$ cat src/rtl/tt_mux_pkg.sv
// tt_mux_pkg: shared definitions for the project-select controller.
//   state_e        : switch-sequence states (OFF, ISOLATE, RESET, RUN)
//   *_DEF          : default parameter values for tt_mux_ctrl
//   addr_t         : project address at the default address width
package tt_mux_pkg;

  localparam int N_PROJ_DEF     = 24;
  localparam int ADDR_W_DEF     = 5;
  localparam int RST_CYCLES_DEF = 4;

  typedef enum logic [1:0] {
    ST_OFF     = 2'd0,
    ST_ISOLATE = 2'd1,
    ST_RESET   = 2'd2,
    ST_RUN     = 2'd3
  } state_e;

  typedef logic [ADDR_W_DEF-1:0] addr_t;

endpackage

$ cat src/rtl/tt_mux_pin_sync.sv
// tt_mux_pin_sync: brings one asynchronous pad signal into the clk domain.
// Ports:
//   clk, rst_n : system clock, asynchronous active-low reset
//   pin_i      : raw pad input, asynchronous to clk
//   level_o    : synchronised level (2-flop synchroniser output)
//   pulse_o    : registered 1-cycle pulse on a synchronised rising edge,
//                high 3 clk edges after the pad edge is first captured
module tt_mux_pin_sync (
  input  logic clk,
  input  logic rst_n,
  input  logic pin_i,
  output logic level_o,
  output logic pulse_o
);

  logic meta_q;
  logic sync_q;
  logic prev_q;
  logic pulse_q;

  always_ff @(posedge clk or negedge rst_n) begin
    if (!rst_n) begin
      meta_q  <= 1'b0;
      sync_q  <= 1'b0;
      prev_q  <= 1'b0;
      pulse_q <= 1'b0;
    end else begin
      meta_q  <= pin_i;
      sync_q  <= meta_q;
      prev_q  <= sync_q;
      pulse_q <= sync_q & ~prev_q;
    end
  end

  assign level_o = sync_q;
  assign pulse_o = pulse_q;

endmodule

$ cat src/rtl/tt_mux_ctrl.sv
// tt_mux_ctrl: project-select controller for the multiplexed project array.
// A host shifts a project address in MSB first on ctrl_sclk/ctrl_data and
// commits it with a ctrl_load rising edge. A valid address runs a
// break-before-make switch: ISOLATE (everything off, 1 cycle), RESET (new
// project enabled but held in reset for RST_CYCLES cycles), RUN (released,
// pin mux enabled). An invalid address turns everything off and sets err.
// Ports:
//   clk, rst_n  : system clock, asynchronous active-low reset
//   ctrl_sclk   : serial shift clock from pad (async)
//   ctrl_data   : serial address bit from pad (async)
//   ctrl_load   : load strobe from pad (async), rising edge commits address
//   proj_ena    : one-hot project enable, zero when nothing is selected
//   proj_rst_n  : per-project active-low reset
//   mux_sel     : pin mux select index
//   mux_valid   : pin mux may drive outputs
//   busy        : switch sequence in progress
//   err         : last load carried an out-of-range address (sticky)
module tt_mux_ctrl
  import tt_mux_pkg::*;
#(
  parameter int N_PROJ     = N_PROJ_DEF,
  parameter int ADDR_W     = ADDR_W_DEF,
  parameter int RST_CYCLES = RST_CYCLES_DEF
) (
  input  logic              clk,
  input  logic              rst_n,
  input  logic              ctrl_sclk,
  input  logic              ctrl_data,
  input  logic              ctrl_load,
  output logic [N_PROJ-1:0] proj_ena,
  output logic [N_PROJ-1:0] proj_rst_n,
  output logic [ADDR_W-1:0] mux_sel,
  output logic              mux_valid,
  output logic              busy,
  output logic              err
);

  localparam int                CNT_W    = $clog2(RST_CYCLES + 1);
  localparam logic [CNT_W-1:0]  CNT_LOAD = CNT_W'(RST_CYCLES - 1);
  localparam logic [ADDR_W:0]   N_LIM    = (ADDR_W + 1)'(N_PROJ);

  // Synchronised pad signals
  logic sclk_pulse;
  logic load_pulse;
  logic data_level;
  logic sclk_level_unused;
  logic load_level_unused;
  logic data_pulse_unused;

  tt_mux_pin_sync u_sync_sclk (
    .clk     (clk),
    .rst_n   (rst_n),
    .pin_i   (ctrl_sclk),
    .level_o (sclk_level_unused),
    .pulse_o (sclk_pulse)
  );

  tt_mux_pin_sync u_sync_data (
    .clk     (clk),
    .rst_n   (rst_n),
    .pin_i   (ctrl_data),
    .level_o (data_level),
    .pulse_o (data_pulse_unused)
  );

  tt_mux_pin_sync u_sync_load (
    .clk     (clk),
    .rst_n   (rst_n),
    .pin_i   (ctrl_load),
    .level_o (load_level_unused),
    .pulse_o (load_pulse)
  );

  function automatic logic addr_ok(input logic [ADDR_W-1:0] a);
    return ({1'b0, a} < N_LIM);
  endfunction

  // Decode by comparison so an address beyond N_PROJ never indexes out of range.
  function automatic logic [N_PROJ-1:0] onehot(input logic [ADDR_W-1:0] idx);
    logic [N_PROJ-1:0] v;
    v = '0;
    for (int i = 0; i < N_PROJ; i++) begin
      if (idx == ADDR_W'(i)) v[i] = 1'b1;
    end
    return v;
  endfunction

  // Address shift register. The FSM reads shreg_q, so a load landing in the
  // same cycle as a shift sees the value from before that shift.
  logic [ADDR_W-1:0] shreg_q;
  logic [ADDR_W-1:0] shreg_d;

  always_comb begin
    shreg_d = shreg_q;
    if (sclk_pulse) shreg_d = {shreg_q[ADDR_W-2:0], data_level};
  end

  always_ff @(posedge clk or negedge rst_n) begin
    if (!rst_n) shreg_q <= '0;
    else        shreg_q <= shreg_d;
  end

  // Switch sequencer with registered outputs: each transition writes the
  // output values of the state being entered.
  state_e            state_q;
  logic [ADDR_W-1:0] target_q;
  logic [CNT_W-1:0]  cnt_q;
  logic [N_PROJ-1:0] proj_ena_q;
  logic [N_PROJ-1:0] proj_rst_n_q;
  logic [ADDR_W-1:0] mux_sel_q;
  logic              mux_valid_q;
  logic              busy_q;
  logic              err_q;

  always_ff @(posedge clk or negedge rst_n) begin
    if (!rst_n) begin
      state_q      <= ST_OFF;
      target_q     <= '0;
      cnt_q        <= '0;
      proj_ena_q   <= '0;
      proj_rst_n_q <= '0;
      mux_sel_q    <= '0;
      mux_valid_q  <= 1'b0;
      busy_q       <= 1'b0;
      err_q        <= 1'b0;
    end else if (load_pulse) begin
      // A load preempts any state; everything is isolated first.
      proj_ena_q   <= '0;
      proj_rst_n_q <= '0;
      mux_valid_q  <= 1'b0;
      cnt_q        <= '0;
      if (addr_ok(shreg_q)) begin
        state_q   <= ST_ISOLATE;
        target_q  <= shreg_q;
        mux_sel_q <= shreg_q;
        busy_q    <= 1'b1;
        err_q     <= 1'b0;
      end else begin
        state_q   <= ST_OFF;
        mux_sel_q <= '0;
        busy_q    <= 1'b0;
        err_q     <= 1'b1;
      end
    end else begin
      case (state_q)
        ST_ISOLATE: begin
          state_q    <= ST_RESET;
          cnt_q      <= CNT_LOAD;
          proj_ena_q <= onehot(target_q);
        end
        ST_RESET: begin
          if (cnt_q == '0) begin
            state_q      <= ST_RUN;
            proj_rst_n_q <= onehot(target_q);
            mux_valid_q  <= 1'b1;
            busy_q       <= 1'b0;
          end else begin
            cnt_q <= cnt_q - CNT_W'(1);
          end
        end
        default: begin
          // OFF and RUN hold until the next load.
        end
      endcase
    end
  end

  assign proj_ena   = proj_ena_q;
  assign proj_rst_n = proj_rst_n_q;
  assign mux_sel    = mux_sel_q;
  assign mux_valid  = mux_valid_q;
  assign busy       = busy_q;
  assign err        = err_q;

endmodule

$ cat config.mk
export PLATFORM = asap7
export DESIGN_NAME = tt_mux_ctrl
export DESIGN_NICKNAME = d
export VERILOG_FILES = /design/src/rtl/tt_mux_pkg.sv /design/src/rtl/tt_mux_pin_sync.sv /design/src/rtl/tt_mux_ctrl.sv
export SDC_FILE = /design/constraint.sdc
export NUM_CORES = 1
export LEC_CHECK = 0
export BUFFER_PORTS_ARGS = -buffer_cell BUFx2_ASAP7_75t_R
export CAP_MARGIN = 0
export CELL_PAD_IN_SITES_DETAIL_PLACEMENT = 1
export CELL_PAD_IN_SITES_GLOBAL_PLACEMENT = 2
export CORE_MARGIN = 1.5
export CORE_UTILIZATION = 43
export CORNER = TC
export CTS_BUF_LIST = BUFx8_ASAP7_75t_R
export DETAILED_ROUTE_END_ITERATION = 10
export GPL_TIMING_DRIVEN = 0
export PLACE_DENSITY = 0.91
export SLEW_MARGIN = 30
export SYNTH_ARGS = -nofsm -noshare
export SYNTH_HDL_FRONTEND = slang
export SYNTH_SLANG_ARGS = --single-unit
export TNS_END_PERCENT = 20
$ cat constraint.sdc
# times in ps, capacitances in fF
create_clock -name clk -period 530 [get_ports clk]
set_clock_uncertainty 15 [all_clocks]
set_input_delay 159 -clock clk [delete_from_list [all_inputs] [get_ports clk]]
set_output_delay 159 -clock clk [all_outputs]
set_load 0.5 [all_outputs]
== After elaboration in Yosys (flattened, before gate mapping) ==
Cells that the tools add are included.

* Register bits after elaboration: 81
* Logic and storage cells: 108
* Output and inout bits: 56

* Equal/unequal tests: 27
* Bitwise logic cells: 4
* Add/sub/neg operators: 1
* Mux-type cells: 45
* Reductions and logical operators: 10
* Order comparisons: 1

{| class="wikitable"
|+ Operators by type and width
! cell !! count
|-
| $mux 24 || 5
|-
| $eq 5x4->1 const B || 8
|-
| $eq 5x5->1 const B || 8
|-
| $mux 1 || 33
|-
| $eq 5x3->1 const B || 4
|-
| $eq 5x2->1 const B || 2
|-
| $reduce_and 2->1 || 4
|-
| $mux 3 || 2
|-
| $ne 3x2->1 const B || 2
|-
| $pmux 3 s2 || 1
|-
| $reduce_bool 2->1 || 3
|-
| $eq 5x1->1 const B || 1
|-
| $logic_not 5->1 || 1
|-
| $lt 5x5->1 const B || 1
|-
| $mux 5 || 1
|-
| $mux 2 || 2
|-
| $pmux 2 s2 || 1
|-
| $logic_not 3->1 || 1
|-
| $reduce_bool 3->1 || 1
|-
| $sub 3x1->3 const B || 1
|-
| $and 1x1->1 || 2
|-
| $eq 2x1->1 const B || 1
|-
| $eq 2x2->1 const B || 1
|-
| $not 1->1 || 2
|}

== Depth between registers and ports, before layout ==
* Depth in word-level cells: 5
* Gate-level depth with buffers: 6

== Cells and area by module ==
From an unflattened synthesis, not the netlist that was laid out.

* Cell total of the unflattened synthesis: 400
* Area total of the unflattened synthesis: 63.569 µm²

{| class="wikitable"
|+ Modules (own cells, without submodules)
! module !! seq. area each (µm²) !! cells each !! area each (µm²) !! instances
|-
| tt_mux_ctrl || 26.915 || 373 || 57.926 || 1
|-
| tt_mux_pin_sync || 1.516 || 9 || 1.881 || 3
|}

== Worst setup path before layout ==
No wires, ideal clock.

* Path type: reg2reg
* Start point: reg state_q[1]
* End point: reg proj_ena_q[22] (netlist: proj_ena[22])
* Path buffers: 0
* Cell stages (with the launch flop): 5
* Library setup time: 26.9 ps
* Required time: 488.1 ps
* Data arrival time: 213.4 ps
* Slack: 274.6 ps
* Period minus slack after synthesis: 255.4 ps
* Path through: DFFASRHQNx1 -> INVx1 -> OA21x2 -> OR5x1 -> OAI22x1

* Cells in the longest elaborated chain, start to end: 2

{| class="wikitable"
|+ RTL lines
! element !! RTL line !! RTL
|-
| start: declaration || tt_mux_ctrl.sv:105 || <nowiki>state_e state_q;</nowiki>
|-
| start signal: assignment || tt_mux_ctrl.sv:117 || <nowiki>state_q <= ST_OFF;</nowiki>
|-
| start signal: assignment || tt_mux_ctrl.sv:133 || <nowiki>state_q <= ST_ISOLATE;</nowiki>
|-
| start signal: assignment || tt_mux_ctrl.sv:139 || <nowiki>state_q <= ST_OFF;</nowiki>
|-
| $eq 2x1->1 || tt_mux_ctrl.sv:145 || <nowiki>case (state_q)</nowiki>
|-
| $reduce_bool 2->1 (no line) || n/a ||
|-
| end signal: assignment || tt_mux_ctrl.sv:149 || <nowiki>proj_ena_q <= onehot(target_q);</nowiki>
|-
| end: declaration || tt_mux_ctrl.sv:108 || <nowiki>logic [N_PROJ-1:0] proj_ena_q;</nowiki>
|}

No other way between the ends.
A chain may end at the register's enable or synchronous reset.

== Final worst setup path ==
* Start point: reg proj_ena_q[6] (netlist: proj_ena[6])
* End point: out proj_ena[6]

{| class="wikitable"
|+ RTL lines
! element !! RTL line !! RTL
|-
| end: declaration || tt_mux_ctrl.sv:30 || <nowiki>output logic [N_PROJ-1:0] proj_ena,</nowiki>
|}

No word-level cell between the ends.

==> reports/metrics.yaml <==
place:
  post-place-ws_ps: 253
  placed_area_um2: 63.9
  numPortBuffers: 60
  routabilityCongestion: 0.540
  dp_hpwl_um: 869
critical_path:
  slowest_stage: "DFFASRHQNx1"
  endpoint: "proj_ena[6]"
  end_kind: "output port"
  required_ps: 356
  slowest_delay_ps: 66
  crit_arrival_ps: 153
  reg2regPathDepth: 4
  crit_start: "proj_ena[6]$_DFFE_PN0P_"
  start_kind: "register"
  worstReg2RegStart: "state_q[1]$_DFFE_PN0P_"
  r2r_slack_ps: 251
  worst-setup-path-type: "reg2out"
  r2r_end: "proj_ena[22]$_DFFE_PN0P_"
  path_max_fanout: 2
  crit_chain: "INVx1, BUFx2"
power:
  p_leak_nw: 46.8
  power_mw: 0.524
  powerDensity_mw_per_mm2: 7940
  vdd_drop_max_v: 0.00325
floorplanning:
  die_area_um2: 199
  die_h_um: 14.1
  fp.coreArea_um2: 120
  die_x_um: 14.1
  io-pin-count: 61
  row_count: 40
  start_util_pct: 44.4
clock_network:
  cts_buffer_depth: 2
  hold_buffers: 0
  cts_sinks: 81
  cts_resized: 0
  cts_setup_buffers: 0
  clk_latency_ps: 55
  cts_root_buf: "BUFx8"
  h-tree-depth: 3
  tritoncts: "built"
  clkSlewWorstSetupHoldPaths_ps: 16
  cts_made_buffers: 9
cells_and_area:
  finalCoreUtilization_pct: 55.2
  diodes: 0
  nFillCells: 856
  layout_common_cells: "81 x INVx1, 81 x DFFASRHQNx1, 81 x TIEHIx1"
  regArea_um2: 30.7
  syn2layout_area_growth_pct: 24.3
  postLayoutCellArea_um2: 66.0
  final_nets: 509
  drive_above_1_share_pct: 29.9
  multi_input_area_um2: 17.0
timing:
  fin_ws_ps: 203
  clock.fmax_mhz: 3060
  hold_viol: 0
  fin_crit_sh_pct: 61.7
  fin_setup_tns_ps: 0
  fin_crit_ps: 327
  slew_headroom_pct: 72.6
  tightest_slew_ps: 87.8
  rsz0062_at_grt: "no"
  setup_viol: 0
  drv_slew: 0
detailed_routing:
  dr_wl_m3_um: 562
  dr_wl_m4_um: 74
  drtPass1Iterations: 4
  vias: 3621
  drt_iter0_drc: 66
  vias_per_cell: 6.16
  m2_length_um: 465
  wl_per_cell_um: 1.93
  drc: 0
  ant_nets: 0
  drt_wl_total_um: 1140
synthesis:
  yosysTopAreaCellShare_pct: 57.9
  synth_seq_area_share_pct: 57.9
  syn_inst: 351
  synth-main-ff-cell: "DFFASRHQNx1"
  syn_area_per_cell_um2: 0.151
  syn_area_um2: 53.1
  synthDistinctLibCells: 29
  synth_async_sr_flop_share_pct: 100
  ys_warn_count: 1
  ys_ff_latch: 81
  synth_area_leader_cell: "DFFASRHQNx1"
  ys_top_cells_by_area: "DFFASRHQNx1 58%, AND3x1 7.9%, INVx1 6.5%"
run_status:
  status: "complete, no violations"
worst_hold_path:
  hp-class: "reg2reg"
grt:
  gr-usage-all-layers_pct: 7.09
  grt_pass1_vias: 3444
  grt_pass1_wl_um: 1800
  grt_max_degree: 34
  grt_overflow: 0
flow_run:
  cap_violations: 0
==> metal layers <==
metal	track usage, %	up-vias	part of all wire [%]
M4	1.90	42	6.5
M6	0	0	0
M5	2.35	0	2.8
M2	16.4	2044	41
M1	-	1357	-
M7	0	-	0
M3	14.1	178	50
==> cell usage after synthesis (2+ instances only) <==
cell,count
BUFx2,9
AND4x2,2
BUFx6f,4
OA21x2,15
AO32x1,9
AND4x1,7
OR2x2,15
AO21x1,7
OAI22x1,16
DFFASRHQNx1,81
AND2x2,10
AO21x2,11
INVx1,79
NOR2x1,2
OR3x1,2
BUFx3,4
NAND2x1,17
AO22x1,3
AND3x1,48
==> area by class of cell <==
cell class | count | area share (%)
clock buffer | 10 | 2.65
tie | 81 | 5.37
tap | 80 | 3.54
multi-input combinational | 170 | 25.8
timing repair buffer | 62 | 7.63
clock inverter | 5 | 0.442
sequential | 81 | 46.6
buffer | 18 | 2.59
inverter | 81 | 5.44
==> worst max-delay path: cells and delay by family (launching register included) <==
family / cells / cell delay, ps
DFF: 1 / 66
buffers and inverters: 2 / 33
==> worst min-delay path by stage <==
stage                                       startpoint                       endpoint  slack, ps  cells past startpoint
after global routing      u_sync_load.meta_q$_DFF_PN0_  u_sync_load.level_o$_DFF_PN0_         34                      1
after floorplan           u_sync_data.meta_q$_DFF_PN0_  u_sync_data.level_o$_DFF_PN0_         32                      1
after detailed placement  u_sync_load.meta_q$_DFF_PN0_  u_sync_load.level_o$_DFF_PN0_         33                      1
final                     u_sync_load.meta_q$_DFF_PN0_  u_sync_load.level_o$_DFF_PN0_         32                      1
after CTS                 u_sync_load.meta_q$_DFF_PN0_  u_sync_load.level_o$_DFF_PN0_         33                      1
after global placement    u_sync_load.meta_q$_DFF_PN0_  u_sync_load.level_o$_DFF_PN0_         32                      1
==> through the flow <==
stage	hold slack, ps	cells
after floorplan	31.6	431
after global placement	32.2	571
after detailed placement	32.7	573
after CTS	32.5	588
after global routing	33.7	588
final	31.9	588
==> where the power goes <==
| group | leakage, nW | switching (mW) | internal, mW | total [mW] |
|---|---|---|---|---|
| sequential | 12.5 | 0.0216 | 0.170 | 0.192 |
| combinational | 31.6 | 0.119 | 0.0847 | 0.204 |
| clock | 2.64 | 0.0617 | 0.0664 | 0.128 |
| total | 46.8 | 0.202 | 0.321 | 0.524 |
==> logic make-up after synthesis <==
logic type                 count (synthesis)  synth area share, %
and+or+nand+nor                          106                 18.0
buffers and inverters                     99                 9.98
DFF                                       81                 57.9
AOI/OAI and AO/OA                         63                 13.8
adders and majority gates                  1                0.247
other                                      1               0.0824
==> sequential cells by signal, indices dropped and copies added (netlist names) <==
| name | cells |
|---|---|
| proj_ena | 24 |
| proj_rst_n | 24 |
| mux_sel | 5 |
| shreg_q | 5 |
| target_q | 5 |
| cnt_q | 3 |
| state_q | 2 |
| busy | 1 |
| err | 1 |
| mux_valid | 1 |
| u_sync_data.level_o | 1 |
| u_sync_data.meta_q | 1 |
| u_sync_load.level_o | 1 |
| u_sync_load.meta_q | 1 |
| u_sync_load.prev_q | 1 |
| u_sync_load.pulse_o | 1 |
| u_sync_sclk.level_o | 1 |
| u_sync_sclk.meta_q | 1 |
| u_sync_sclk.prev_q | 1 |
| u_sync_sclk.pulse_o | 1 |
(Power assumes the default switching activity.)
